===== src/rtl/dtb_pkg.sv =====
// Shared widths, FSM state encoding and the packed-word record used by the
// debug trace buffer front end.
package dtb_pkg;

   localparam int TRB_WIDTH       = 32;
   localparam int TRB_MAX_TRACES  = 8;
   localparam int TRB_NTRACE_BITS = $clog2($clog2(TRB_MAX_TRACES) + 1);
   localparam int TRB_POS_BITS    = $clog2(TRB_WIDTH);
   localparam int TRB_MAX_WLOG    = $clog2(TRB_MAX_TRACES);

   typedef enum logic [1:0] {
      IDLE,
      CAPTURE,
      STOPPED
   } packer_state_t;

   typedef struct packed {
      logic [TRB_WIDTH-1:0]    data;
      logic                    trg;
      logic [TRB_POS_BITS-1:0] pos;
   } packed_word_t;

   // Selector values asking for more lanes than exist fall back to the widest sample.
   function automatic logic [TRB_NTRACE_BITS-1:0] clampWlog(input logic [TRB_NTRACE_BITS-1:0] ntrace);
      if (int'(ntrace) > TRB_MAX_WLOG) begin
         return TRB_NTRACE_BITS'(TRB_MAX_WLOG);
      end
      return ntrace;
   endfunction

   function automatic logic [TRB_POS_BITS-1:0] lastIndex(input logic [TRB_NTRACE_BITS-1:0] wlog);
      return TRB_POS_BITS'((TRB_WIDTH >> wlog) - 1);
   endfunction

endpackage


===== src/rtl/trace_word_hold.sv =====
// Single-entry holding register between the packer and the trace logger.
// A completed word is dropped (and the sticky overflow raised) when the slot is full and not draining.
module trace_word_hold
   import dtb_pkg::*;
(
   input  logic         clk_i,
   input  logic         rst_i,
   input  logic         push_i,
   input  packed_word_t word_i,
   input  logic         perm_i,
   output logic         store_o,
   output packed_word_t word_o,
   output logic         overflow_o
);

   packed_word_t holdWord_q;
   logic         holdValid_q;
   logic         overflow_q;

   assign store_o    = holdValid_q & perm_i;
   assign word_o     = holdWord_q;
   assign overflow_o = overflow_q;

   // A store on the same edge frees the slot, so a simultaneous push refills it instead of dropping.
   always_ff @(posedge clk_i or posedge rst_i) begin
      if (rst_i) begin
         holdWord_q  <= '0;
         holdValid_q <= 1'b0;
         overflow_q  <= 1'b0;
      end else begin
         if (push_i && (!holdValid_q || store_o)) begin
            holdWord_q  <= word_i;
            holdValid_q <= 1'b1;
         end else if (push_i) begin
            overflow_q  <= 1'b1;
         end else if (store_o) begin
            holdValid_q <= 1'b0;
         end
      end
   end

endmodule


===== src/rtl/trace_packer.sv =====
// Trace packer: samples 2**NTRACE_I trace bits per enabled cycle, packs them LSB-first
// into words, tags the word holding the first trigger and hands words to the logger.
module trace_packer
   import dtb_pkg::*;
(
   input  logic                       CLK_I,
   input  logic                       RST_I,
   input  logic                       ENABLE_I,
   input  logic [TRB_MAX_TRACES-1:0]  TRACE_I,
   input  logic                       TRG_I,
   input  logic [TRB_NTRACE_BITS-1:0] NTRACE_I,
   input  logic                       TRG_DELAYED_I,
   input  logic                       STORE_PERM_I,
   output logic                       STORE_O,
   output logic [TRB_WIDTH-1:0]       DATA_O,
   output logic                       TRG_EVENT_O,
   output logic [TRB_POS_BITS-1:0]    EVENT_POS_O,
   output logic                       OVERFLOW_O,
   output logic                       BUSY_O
);

   packer_state_t               state_q;
   logic                        busy_q;
   logic [TRB_NTRACE_BITS-1:0]  wlog_q;
   logic [TRB_POS_BITS-1:0]     k_q;
   logic [TRB_WIDTH-1:0]        shift_q;
   logic                        armed_q;
   logic                        trgPending_q;
   logic [TRB_POS_BITS-1:0]     trgPos_q;

   logic [TRB_POS_BITS:0]       sampleW;
   logic [TRB_MAX_TRACES-1:0]   laneMask;
   logic [TRB_POS_BITS-1:0]     bitOff;
   logic [TRB_WIDTH-1:0]        sampleMask;
   logic [TRB_WIDTH-1:0]        sampleData;
   logic [TRB_WIDTH-1:0]        shift_d;
   logic                        sampling;
   logic                        lastSample;
   logic                        trgFire;
   logic                        wordPush;
   packed_word_t                pushWord;
   packed_word_t                holdWord;

   // The completed word must include the sample taken on the completing edge, hence shift_d.
   always_comb begin
      sampleW = (TRB_POS_BITS + 1)'(1) << wlog_q;
      for (int i = 0; i < TRB_MAX_TRACES; i++) begin
         laneMask[i] = (i < int'(sampleW));
      end
      bitOff     = k_q << wlog_q;
      sampleMask = TRB_WIDTH'(laneMask) << bitOff;
      sampleData = TRB_WIDTH'(TRACE_I & laneMask) << bitOff;
      shift_d    = (shift_q & ~sampleMask) | sampleData;
      sampling   = (state_q == CAPTURE) && !TRG_DELAYED_I && ENABLE_I;
      lastSample = (k_q == lastIndex(wlog_q));
      trgFire    = sampling && armed_q && TRG_I;
      wordPush   = sampling && lastSample;
      pushWord.data = shift_d;
      pushWord.trg  = trgPending_q | trgFire;
      pushWord.pos  = trgFire ? bitOff : trgPos_q;
   end

   always_ff @(posedge CLK_I or posedge RST_I) begin
      if (RST_I) begin
         state_q      <= IDLE;
         busy_q       <= 1'b0;
         wlog_q       <= '0;
         k_q          <= '0;
         shift_q      <= '0;
         armed_q      <= 1'b0;
         trgPending_q <= 1'b0;
         trgPos_q     <= '0;
      end else begin
         case (state_q)
            IDLE: begin
               if (ENABLE_I) begin
                  state_q      <= CAPTURE;
                  busy_q       <= 1'b1;
                  wlog_q       <= clampWlog(NTRACE_I);
                  k_q          <= '0;
                  shift_q      <= '0;
                  armed_q      <= 1'b1;
                  trgPending_q <= 1'b0;
               end
            end
            CAPTURE: begin
               if (TRG_DELAYED_I) begin
                  state_q <= STOPPED;
                  busy_q  <= 1'b0;
               end else if (!ENABLE_I) begin
                  state_q <= IDLE;
                  busy_q  <= 1'b0;
               end else begin
                  shift_q <= shift_d;
                  k_q     <= lastSample ? '0 : k_q + 1'b1;
                  if (trgFire) begin
                     armed_q  <= 1'b0;
                     trgPos_q <= bitOff;
                  end
                  // Any word push consumes the pending tag, even one the hold slot then drops.
                  trgPending_q <= wordPush ? 1'b0 : (trgPending_q | trgFire);
               end
            end
            STOPPED: begin
               if (!ENABLE_I && !TRG_DELAYED_I) begin
                  state_q <= IDLE;
               end
            end
            default: begin
               state_q <= IDLE;
               busy_q  <= 1'b0;
            end
         endcase
      end
   end

   trace_word_hold uHold (
      .clk_i      (CLK_I),
      .rst_i      (RST_I),
      .push_i     (wordPush),
      .word_i     (pushWord),
      .perm_i     (STORE_PERM_I),
      .store_o    (STORE_O),
      .word_o     (holdWord),
      .overflow_o (OVERFLOW_O)
   );

   assign DATA_O      = holdWord.data;
   assign TRG_EVENT_O = holdWord.trg & STORE_O;
   assign EVENT_POS_O = holdWord.pos;
   assign BUSY_O      = busy_q;

endmodule


===== config.mk =====
export PLATFORM = ihp-sg13g2
export DESIGN_NAME = trace_packer
export DESIGN_NICKNAME = d
export VERILOG_FILES = /design/src/rtl/dtb_pkg.sv /design/src/rtl/trace_word_hold.sv /design/src/rtl/trace_packer.sv
export SDC_FILE = /design/constraint.sdc
export NUM_CORES = 1
export LEC_CHECK = 0
export BUFFER_PORTS_ARGS = -buffer_cell sg13g2_buf_4
export CAP_MARGIN = 20
export CORE_ASPECT_RATIO = 1.1
export CORE_MARGIN = 22
export CORE_UTILIZATION = 45
export CTS_BUF_LIST = sg13g2_buf_16
export CTS_CLUSTER_DIAMETER = 100
export CTS_CLUSTER_SIZE = 4
export DETAILED_ROUTE_END_ITERATION = 12
export PLACE_DENSITY_LB_ADDON = 0.12
export SYNTH_ARGS = -nofsm -noshare
export SYNTH_HDL_FRONTEND = slang
export SYNTH_HIERARCHICAL = 1
export SYNTH_SLANG_ARGS = --single-unit

===== constraint.sdc =====
create_clock -name CLK_I -period 1.5 [get_ports CLK_I]
set_input_delay 0.075 -clock CLK_I [delete_from_list [all_inputs] [get_ports CLK_I]]
set_output_delay 0.075 -clock CLK_I [all_outputs]
set_load 0.01 [all_outputs]

* Word-level counts from Yosys, hierarchy flattened
Index checks and enable logic that the tools add are counted. W data, S select, Z words.
Operators by class: add/sub/neg operators 2, $lt $le $gt $ge 8, equal/unequal tests 10, shift operators 5, multiplexer cells 31, bitwise operators 10, reduce and logical (&&, ||, !) cells 22
Operators by type and width (count):
- $mux W32 | 3
- $pmux W32 S2 | 1
- $shl A8 B5 Y32 | 2
- $and A32 B32 Y32 | 1
- $not A32 Y32 | 1
- $or A32 B32 Y32 | 1
- $mux W5 | 5
- $lt A3 B6 Y1 const A | 4
- $mux W1 | 13
- $lt A1 B6 Y1 const A | 2
- $lt A2 B6 Y1 const A | 2
- $ne A2 B2 Y1 const B | 6
- $pmux W5 S2 | 1
- $reduce_and A3 Y1 | 3
- $and A8 B8 Y8 | 1
- $mux W2 | 4
- $logic_and A1 B1 Y1 | 7
- $pmux W2 S3 | 1
- $reduce_and A2 Y1 | 3
- $shl A1 B2 Y6 const A | 1
- $shr A6 B2 Y5 const A | 1
- $add A5 B1 Y5 const B | 1
- $eq A5 B5 Y1 | 1
- $reduce_and A5 Y1 | 1
- other kinds (15) | 22
Word-level totals: register bits after elaboration 89, bits of input ports 16, output and inout bits 41, logic and storage cells 101

* Logic depth before layout (Yosys ltp)
Gate-level depths: netlist of run 1.
depth after elaboration 10, depth in mapped cells 10

* By module
The synthesis of run 1 kept the hierarchy.
By module, submodules not included:
- trace_packer | times used 1, cells each 498, area each 6950.6 um^2
- trace_word_hold | times used 1, cells each 90, area each 2845.0 um^2

* Worst setup path after synthesis of run 1
No wires, ideal clock.
kind reg-to-reg, start register wlog_q[1], end register uHold.holdWord_q, in the netlist uHold/word_o[13], setup time 0.122 ns, data arrival time 1.241 ns, required time 1.378 ns, setup slack 0.137 ns, cell stages (with the launch flop) 11, path buffers 4, clock period less this slack 1.363 ns, cell sequence dfrbpq_1 > buf_16 > mux2_2 > mux2_1 > buf_4 > or2_1 > buf_8 > buf_16 > o21ai_1 > o21ai_1 > mux2_1
RTL lines:
- from (decl) | RTL line trace_packer.sv:24 | logic [TRB_NTRACE_BITS-1:0] wlog_q;
- from (signal assigned) | RTL line trace_packer.sv:79 | wlog_q <= clampWlog(NTRACE_I);
- to (signal assigned) | RTL line trace_word_hold.sv:32 | holdWord_q <= word_i;
- to (decl) | RTL line trace_word_hold.sv:16 | packed_word_t holdWord_q;

==> impl_results.md, run 1 <==
- Clk_skew: around 0.014 ns
- Drc violations: 0
- Final ANT Viol Nets: 0
- First-pass GRT wire length: approximately 32000 µm
- Fraction of layout cells with a size suffix above 1: 0.1779
- Hold Path Class: in2reg
- Via count: approximately 4.7k
- Total congestion overflow: 0
- Power Dens Cells: between 600 and 700 mW/mm²
- Clock-pin slew on the worst setup and hold paths: roughly 0.030 ns
- Num rows: 40
- Critical Path Source Type: register
- Hold path cells: 2
- Final setup fails: 0
- Crit Path Class: reg2reg
- Hold WS: 0.05388 ns
- IO Pins: 57
- Commonest non-fill, non-tap cell in the layout: o21ai_1
- R2R depth: 8
- Fin crit share: 0.9679
- Initial antenna violation count: 0
- Util after Layout: 0.5501
- DP HPWL: about 16000 µm
- Synthesized area: between 0.009 and 0.01 mm²
- Setup TNS: 0 ns
- Die Wd: between 150 and 200 µm
- Largest net degree at the start of global routing: 17
- P&R area growth vs syn: 19.00%
- CTS max path bufs: 2
- CTS tree: done
- Tapcell Cnt: 0
- Leak: a little under 700 nW
- DRT Wirelength: between 20000 and 25000 µm
- Fmax: slightly below 700 MHz
- Total Power: around 7.7 mW
- Max Slew Vio Count: 0
- Reg2Reg Launch Point: wlog_q[1]
- Die Height: ~200 µm
- Outcome: complete, but fails checks
- Post-synthesis cell count: 588
- Vias per cell: about 6.5
- Worst Setup End Kind: register
- Failing checks: fanout limit
- Post-route minimum period: 1.452 ns
- Flop-to-flop setup slack: between 0.04 and 0.05 ns
- Most frequent cells in the layout: 113 x o21ai_1, 88 x dfrbpq_1, 75 x buf_1
- Mean Syn Cell Area: around 17 µm²
- Reg2reg end: uHold/word_o[6]
- Router iterations before antenna repair: 4
- WL per Instance: about 29 µm
- CTS buffer count: 17
- Starting density of the core: 0.4622
- Max cap viols: 0
- Vias in the first global route: between 4k and 5k
- Antenna Cells: 0
- Critical Path Source: wlog_q[1]
- Slew @ Worst Pin: ~0.31 ns
- # clock sinks: just under 90
- CP Data Required Time: ~1.6 ns
- 1st-iter DRT viols: between 300 and 400
- # hold bufs at CTS: 0
- Crit-path max FO: 8
- Peak VDD IR: approximately 17000 µV
- Synth Warn #: 4
- Hold path endpoint: wlog_q[0]
- Port Buffer Count: 56
- # fillers: 1189
- Net Count, Synth: between 600 and 700
- Slew headroom: 0.8754
- Max H-tree Level: 4
- Pins over their fanout limit: 1
- Die area: 0.03670 mm²
- Seq/Total Area, Yosys: 0.4451
- Synth Register Bits: 89
- Worst skew pair latency: between 0.2 and 0.25 ns
- Clock root cell: buf_16
- Synth cell types: 34
- Fin. Hold Viols: 0
- Total core area: 0.02119 mm²
- Total GRT Usage: 0.07653
- Final nets: 736
- Placer congestion estimate: 0.5393
- WP data arrival: 1.56 ns
- Predominant post-synthesis flop cell: dfrbpq_1
- Hold path start: NTRACE_I[0]
[through the flow]
| step | setup slack, ns | cell area [µm²] | std cells |
|---|---|---|---|
| after detailed placement | -0.04067 | 10730 | 694 |
| after global placement | 0.001788 | 10730 | 694 |
| final | 0.04817 | 11660 | 725 |
| after global routing | -0.03828 | 11660 | 725 |
| after CTS | 0.002168 | 11570 | 719 |
| after floorplan | 0.1375 | 9796 | 588 |
[layout make-up]
| class | count | area [µm²] | share of cell area |
|---|---|---|---|
| clock buffer | 17 | 771.1 | 0.06615 |
| clock inverter | 7 | 38.10 | 0.003268 |
| inverter | 19 | 105.2 | 0.009027 |
| multi-input combinational | 424 | 4505 | 0.3865 |
| sequential | 89 | 4362 | 0.3742 |
| timing repair buffer | 169 | 1876 | 0.1609 |
[cell usage after synthesis (2+ instances only)]
cell type | number | area share
o21ai_1 | 113 | 0.10
dfrbpq_1 | 89 | 0.45
mux2_1 | 58 | 0.11
nand2_1 | 54 | 0.040
and2_1 | 27 | 0.025
nand3_1 | 21 | 0.019
a21oi_1 | 20 | 0.019
buf_4 | 20 | 0.030
nand2b_1 | 19 | 0.018
nor3_1 | 19 | 0.018
inv_1 | 18 | 0.010
buf_2 | 15 | 0.014
nor2_1 | 15 | 0.011
or2_1 | 13 | 0.012
a21o_1 | 11 | 0.014
a22oi_1 | 11 | 0.012
buf_1 | 10 | 0.0074
buf_8 | 7 | 0.017
nor2b_1 | 7 | 0.0065
and3_1 | 6 | 0.0078
nand3b_1 | 5 | 0.0065
buf_16 | 4 | 0.019
nand4_1 | 4 | 0.0044
nor4_1 | 4 | 0.0044
a221oi_1 | 3 | 0.0044
nand2_2 | 3 | 0.0033
or3_1 | 3 | 0.0039
mux4_1 | 2 | 0.0078
nor2b_2 | 2 | 0.0026
[state kept, by name, indices dropped and copies added (netlist names)]
name,count
uHold/word_o,38
trgPending_q,1
shift_q,32
uHold/overflow_o,1
BUSY_O,1
armed_q,1
k_q,5
wlog_q,2
state_q,2
uHold/holdValid_q,1
trgPos_q,5
[routing by layer]
metal	part of all wire	vias up	GRT usage	wire (µm)
Metal2	0.52	2242	0.1919	10870
Metal5	0	-	0	0
Metal3	0.44	104	0.1220	9197
Metal4	0.032	0	0	673
Metal1	-	2377	-	-
[power by group]
part           switching, mW  internal [mW]  total (mW)
clock                  0.759           1.65        2.41
combinational           1.06          0.750        1.81
sequential            0.0752           3.38        3.46
[worst max-delay path, cell delays in order (launching register included)]
cell and delay, ns:
dfrbpq_1 0.20, buf_8 0.09, mux2_1 0.19, mux2_1 0.17, buf_1 0.10, nor3_1 0.28
nand2_1 0.11, o21ai_1 0.06, mux2_1 0.13
[cells by family (layout without fill, tap and decap cells)]
logic type / after synthesis / after routing / share of synthesized area
buffers and inverters: 75 / 212 / 0.09706
DFF: 89 / 89 / 0.4451
muxes: 61 / 61 / 0.1172
and+or+nand+nor: 205 / 205 / 0.1865
AOI/OAI and AO/OA: 158 / 158 / 0.1541
[how the worst max path moves through the flow]
stage	endpoint	cells after the start
2_1_floorplan	uHold/word_o[13]	10
3_3_place_gp	uHold/word_o[27]	6
3_5_place_dp	uHold/word_o[36]	9
4_1_cts	uHold/word_o[36]	9
5_1_grt	uHold/word_o[18]	9
6_report	uHold/word_o[6]	8
[timing repair]
| action | 4_1_cts | 5_1_grt |
|---|---|---|
| pin swaps | 0 | 12 |
| resized for setup | 1 | 9 |
| endpoints found under the hold margin | 0 | 0 |
| setup buffers | 1 | 7 |
| setup endpoints to repair | 6 | 34 |
(Power assumes the default switching activity.)
==> inputs of run 2 (changes only) <==
--- a/config.mk
+++ b/config.mk
@@ -5,7 +5,6 @@
 export SDC_FILE = /design/constraint.sdc
 export NUM_CORES = 1
 export LEC_CHECK = 0
-export BUFFER_PORTS_ARGS = -buffer_cell sg13g2_buf_4
 export CAP_MARGIN = 20
 export CORE_ASPECT_RATIO = 1.1
 export CORE_MARGIN = 22
@@ -14,8 +13,11 @@
 export CTS_CLUSTER_DIAMETER = 100
 export CTS_CLUSTER_SIZE = 4
 export DETAILED_ROUTE_END_ITERATION = 12
+export DONT_BUFFER_PORTS = 1
 export PLACE_DENSITY_LB_ADDON = 0.12
+export SETUP_SLACK_MARGIN = 0.3
 export SYNTH_ARGS = -nofsm -noshare
 export SYNTH_HDL_FRONTEND = slang
 export SYNTH_HIERARCHICAL = 1
 export SYNTH_SLANG_ARGS = --single-unit
+export TNS_END_PERCENT = 1
==> run 2 against run 1 <==
Compared with the run above: the flow still finishes with violations (fanout limit); setup slack improved by 0.085 ns; critical path depth rose by 1; cell area fell by 3.7%; non-clock buffer count fell by 31; register-to-register slack improved by 0.08 ns; sequential share of layout area rose by 1.5 points; clock power rose by 2%; die area did not move; cell count fell by 3.2%; first-iteration DRC count rose by 13%; critical path type unchanged; largest power group unchanged; highest routed layer is now Metal5.
==> impl_results.md, run 2 (synthesis results as in run 1) <==
- Outcome: complete, but fails checks
- Failing checks: fanout limit
- DRT Wirelength: ~21000 µm
- Slew @ Worst Pin: 0.3186 ns
- Worst Setup End Kind: register
- CP Data Required Time: between 1.5 and 2 ns
- Fin. Hold Viols: 0
- Dpl ws: -0.1384 ns
- Largest net degree at the start of global routing: 17
- R2R depth: 9
- Crit Path Class: reg2reg
- Max Slew Vio Count: 0
- Reg2Reg Launch Point: wlog_q[1]
- Final setup fails: 0
- Clock-pin slew on the worst setup and hold paths: 0.03 ns
- Via count: ~4.6k
- Antenna Cells: 0
- Hold path start: TRG_DELAYED_I
- # clock sinks: 89
- CTS tree: done
- Final nets: 705
- First-pass GRT wire length: approximately 32000 µm
- Pins over their fanout limit: 1
- Post-DP Area: about 0.0099 mm²
- Critical Path Source Type: register
- Flop-to-flop setup slack: between 0.1 and 0.15 ns
- Placer congestion estimate: between 0.5 and 0.6
- Max H-tree Level: 4
- Initial antenna violation count: 0
- Port Buffer Count: 0
- Fraction of layout cells with a size suffix above 1: 0.1325
- Fmax: about 730 MHz
- CTS max path bufs: 2
- Num rows: 40
- Reg2reg end: uHold/word_o[8]
- Die Wd: around 180 µm
- Leak: between 600 and 700 nW
- Die area: between 0.03 and 0.04 mm²
- Critical-path top delay cell: a221oi_1
- 1st-iter DRT viols: ~360
- Post-route minimum period: roughly 1.4 ns
- Power Dens Cells: between 700 and 800 mW/mm²
- Final Cell Area: approximately 0.011 mm²
- Vias per cell: 6.615
- Tapcell Cnt: 0
- Total core area: about 0.021 mm²
- Critical Path Max Stage Delay: about 0.25 ns
- WL per Instance: 29.47 µm
- Router iterations before antenna repair: 5
- P&R area growth vs syn: 14.63%
- DP HPWL: roughly 16000 µm
- IO Pins: 57
- Worst skew pair latency: ~0.22 ns
- Commonest non-fill, non-tap cell in the layout: o21ai_1
- Setup TNS: 0 ns
- Peak VDD IR: between 5000 and 6000 µV
- DRT Metal2 WL: roughly 11000 µm
- Max cap viols: 0
- Crit-path max FO: 8
- # fillers: approximately 1.2k
- Hold path cells: 2
- Post-route setup slack: between 0.1 and 0.15 ns
- Total congestion overflow: 0
- Most frequent CP cell: mux2_1
- WP data arrival: around 1.5 ns
- Drc violations: 0
- Final ANT Viol Nets: 0
- Fin crit share: 0.9114
- Largest register FFs: 38
- WL Metal3: ~9200 µm
- Die Height: 198.7 µm
- Most frequent cells in the layout: 113 x o21ai_1, 88 x buf_1, 84 x dfrbpq_1
- Slew headroom: 0.8729
- Total Power: approximately 7.9 mW
- Hold Path Class: in2reg
- Starting density of the core: 0.4622
- Critical-path cell list: buf_8 > buf_1 > nand2b_1 > o21ai_1 > a221oi_1 > buf_2 > nor2_2 > mux2_1 > mux2_1
- Hold path endpoint: state_q[1]
- Vias in the first global route: roughly 4.7k
- RSZ-0062 raised after global routing: yes
- Total GRT Usage: 0.07659
- Clk_skew: between 0.015 and 0.02 ns
- CTS buffer count: 17
- Clock root cell: buf_16
- Metal4 WL: 799 µm
==> run 2: critical path: cells and delay by family (launching register included) <==
kind	cells	cell delay, ns
multiplexers	2	0.24
flip-flops	1	0.24
AND/OR/NAND/NOR	2	0.10
AO/OA/AOI/OAI	2	0.32
buffers and inverters	3	0.36
==> run 2: through the flow <==
| stage | hold WS (ns) | util | cells |
|---|---|---|---|
| finish | 0.04435 | 0.5299 | 702 |
| global route | 0.03662 | 0.5299 | 702 |
| CTS | 0.02328 | 0.5253 | 695 |
| detailed placement | 0.1825 | 0.4678 | 641 |
| global placement | 0.1834 | 0.4671 | 639 |
| floorplan | 0.1706 | - | 588 |
==> run 2: power breakdown <==
| part | switching (mW) | internal (mW) |
|---|---|---|
| registers | 0.0931 | 3.39 |
| clock network | 0.804 | 1.66 |
| logic | 1.07 | 0.873 |
| total | 1.96 | 5.93 |
==> run 2: worst max-delay path by stage <==
stage	from	cells past startpoint	endpoint
CTS	wlog_q[1]	8	uHold/word_o[13]
floorplan	wlog_q[1]	10	uHold/word_o[13]
detailed placement	k_q[1]	10	uHold/word_o[8]
global placement	k_q[1]	9	uHold/word_o[8]
finish	wlog_q[1]	9	uHold/word_o[8]
global route	wlog_q[1]	10	shift_q[7]
==> run 2: layout make-up <==
cell class                      count  area (µm²)  area share
Multi-Input combinational cell    424        4549      0.4051
Sequential cell                    89        4369      0.3891
Timing Repair Buffer              138        1354      0.1205
Clock buffer                       17       771.1     0.06867
Inverter                           19       105.2    0.009371
Clock inverter                     15       81.65    0.007271
==> run 2: repair_timing <==
item	CTS	global route
hold endpoints to repair	5	0
setup buffers	18	7
cloned	0	0
setup endpoints to repair	74	77
pin swaps	7	6
hold buffers	4	0
gates resized for setup	35	7
==> run 2: metal layers <==
layer | up-vias | track usage | part of all wire
Metal5 | - | 0 | 0.0020
Metal4 | 3 | 0.0002464 | 0.039
Metal3 | 131 | 0.1216 | 0.44
Metal2 | 2185 | 0.1924 | 0.52
Metal1 | 2325 | - | -
==> inputs of run 3 (changes only) <==
--- a/config.mk
+++ b/config.mk
@@ -15,7 +15,6 @@
 export DETAILED_ROUTE_END_ITERATION = 12
 export DONT_BUFFER_PORTS = 1
 export PLACE_DENSITY_LB_ADDON = 0.12
-export SETUP_SLACK_MARGIN = 0.3
 export SYNTH_ARGS = -nofsm -noshare
 export SYNTH_HDL_FRONTEND = slang
 export SYNTH_HIERARCHICAL = 1
==> run 3 against run 2 <==
Compared with the run above: the run still ends with fanout limit unresolved; flip-flop and latch count did not move; core utilization fell by 1.6 points; non-clock buffer count fell by 27; first-iteration DRC count fell by 21%; cell area fell by 3.0%; worst hold slack got worse by 0.011 ns; cell count fell by 5.0%; clock power fell by 2%; largest cell class unchanged; largest power group unchanged.
==> impl_results.md, run 3 (synthesis results as in run 1) <==
- Die Height: a little under 200 µm
- Slew @ Worst Pin: ~0.27 ns
- Most frequent cells in the layout: 113 x o21ai_1, 87 x dfrbpq_1, 68 x buf_1
- Util after Layout: 0.5140
- Pins over their fanout limit: 1
- 1st-iter DRT viols: around 290
- Slew headroom: 0.8937
- Total GRT Usage: 0.07421
- Critical Path Source Type: register
- Power Dens Cells: about 690 mW/mm²
- RSZ-0062 raised after global routing: yes
- Max cap viols: 0
- CP Data Required Time: 1.58 ns
- Worst skew pair latency: approximately 0.22 ns
- DRT Wirelength: ~20000 µm
- Hold path start: TRG_DELAYED_I
- Leak: approximately 700 nW
- Starting density of the core: 0.4622
- Via count: approximately 4.4k
- Vias in the first global route: 4525
- Router iterations before antenna repair: 4
- CTS tree: done
- Critical-path cell list: inv_1 > buf_2 > buf_1 > a21oi_1 > nor3_2 > buf_1 > nor3_1 > o21ai_1
- First-pass GRT wire length: between 30000 and 40000 µm
- Failing checks: fanout limit
- # fillers: about 1.2k
- Fmax: a little over 700 MHz
- Final ANT Viol Nets: 0
- Total congestion overflow: 0
- Critical Path Max Stage Delay: ~0.24 ns
- Die Wd: 184.7 µm
- Critical-path top delay cell: dfrbpq_1
- Post-route minimum period: approximately 1.4 ns
- Clock-pin slew on the worst setup and hold paths: ~0.030 ns
- Most frequent CP cell: buf_1
- # clock sinks: 89
- Fin. Hold Viols: 0
- Total core area: 0.02119 mm²
- CTS max path bufs: 2
- WL per Instance: 29.91 µm
- Fraction of layout cells with a size suffix above 1: 0.1154
- Max Slew Vio Count: 0
- Hold Path Class: in2reg
- Reg2Reg Launch Point: wlog_q[1]
- Worst Setup End Kind: register
- Initial antenna violation count: 0
- Final nets: slightly below 700
- CTS buffer count: 17
- DP HPWL: approximately 16000 µm
- Port Buffer Count: 0
- Vias per cell: 6.670
- Placer congestion estimate: 0.5121
- Antenna Cells: 0
- Outcome: complete, but fails checks
- Die area: ~0.037 mm²
- Num rows: 40
- Critical Path Source: wlog_q[1]
- Total Power: about 7.5 mW
- Largest register FFs: 38
- Commonest non-fill, non-tap cell in the layout: o21ai_1
- Fin crit share: 0.9337
- Final setup fails: 0
- Layout Cells excl Fill: between 600 and 700
- P&R area growth vs syn: 11.21%
- Drc violations: 0
- Metal4 WL: a little over 900 µm
- DRT Metal2 WL: between 9000 and 10000 µm
- Tapcell Cnt: 0
- Clock root cell: buf_16
- WP data arrival: between 1 and 1.5 ns
- Cells after DPL: between 600 and 700
- WL Metal3: 9110 µm
- Largest net degree at the start of global routing: 17
- Max H-tree Level: 4
- Peak VDD IR: ~14000 µV
- IO Pins: 57
- Clk_skew: 0.003836 ns
- Crit-path max FO: 8
- Crit Path Class: reg2reg
## run 3: report_power, final
| part | total [mW] | switching [mW] | internal, mW |
|---|---|---|---|
| Sequential | 3.47 | 0.0865 | 3.38 |
| Combinational | 1.64 | 0.989 | 0.650 |
| Clock | 2.42 | 0.773 | 1.65 |
| Total | 7.53 | 1.85 | 5.68 |
## run 3: stage by stage
step / hold WS [ns] / instance area [µm²] / setup WS, ns / TNS [ns]
after floorplan: 0.1706 / 9796 / 0.1375 / 0
after global placement: 0.1807 / 9948 / 0.02404 / 0
after detailed placement: 0.1826 / 9948 / 0.006368 / 0
after CTS: 0.01745 / 10840 / 0.009509 / 0
after global routing: 0.01939 / 10890 / -0.003270 / -0.004037
final: 0.03330 / 10890 / 0.09942 / 0
## run 3: path summary, 6_finish.rpt
path	end	slack (ns)	depth (start not counted)
max	shift_q[28]	0.1	8
min	state_q[1]	0.03	2
max reg2reg	shift_q[28]	0.1	8
min reg2reg	trgPos_q[4]	0.29	2
max in group asynchronous	uHold/word_o[25]	0.90	4
min in group asynchronous	uHold/word_o[8]	0.15	1
## run 3: layout make-up
type	instances	area, µm²	share of cell area
inverter	19	105.2	0.009660
clock inverter	7	38.10	0.003498
clock buffer	17	771.1	0.07079
multi-input combinational	424	4516	0.4146
timing repair buffer	111	1100	0.1009
sequential	89	4364	0.4006
## run 3: layer usage
metal | track usage | vias up | share of wire
Metal1 | - | 2263 | -
Metal2 | 0.1808 | 2073 | 0.50
Metal3 | 0.1211 | 113 | 0.46
Metal4 | 0.001601 | 0 | 0.046
Metal5 | 0 | - | 0
## run 3: critical path, delay by kind of cell (launching register included)
family                 cells  cell delay [ns]
AND/OR/NAND/NOR            2             0.25
buffers and inverters      4             0.53
flip-flops                 1             0.24
AO/OA/AOI/OAI              2             0.24
## run 3: what timing repair did
item                                    in CTS  in global routing
hold buffers                                 4                  0
gates cloned                                 0                  0
setup buffers                                2                  2
gates resized for setup                      0                 14
pin swaps                                    1                  2
endpoints found under the hold margin        6                  0
endpoints found under the setup margin       1                 38
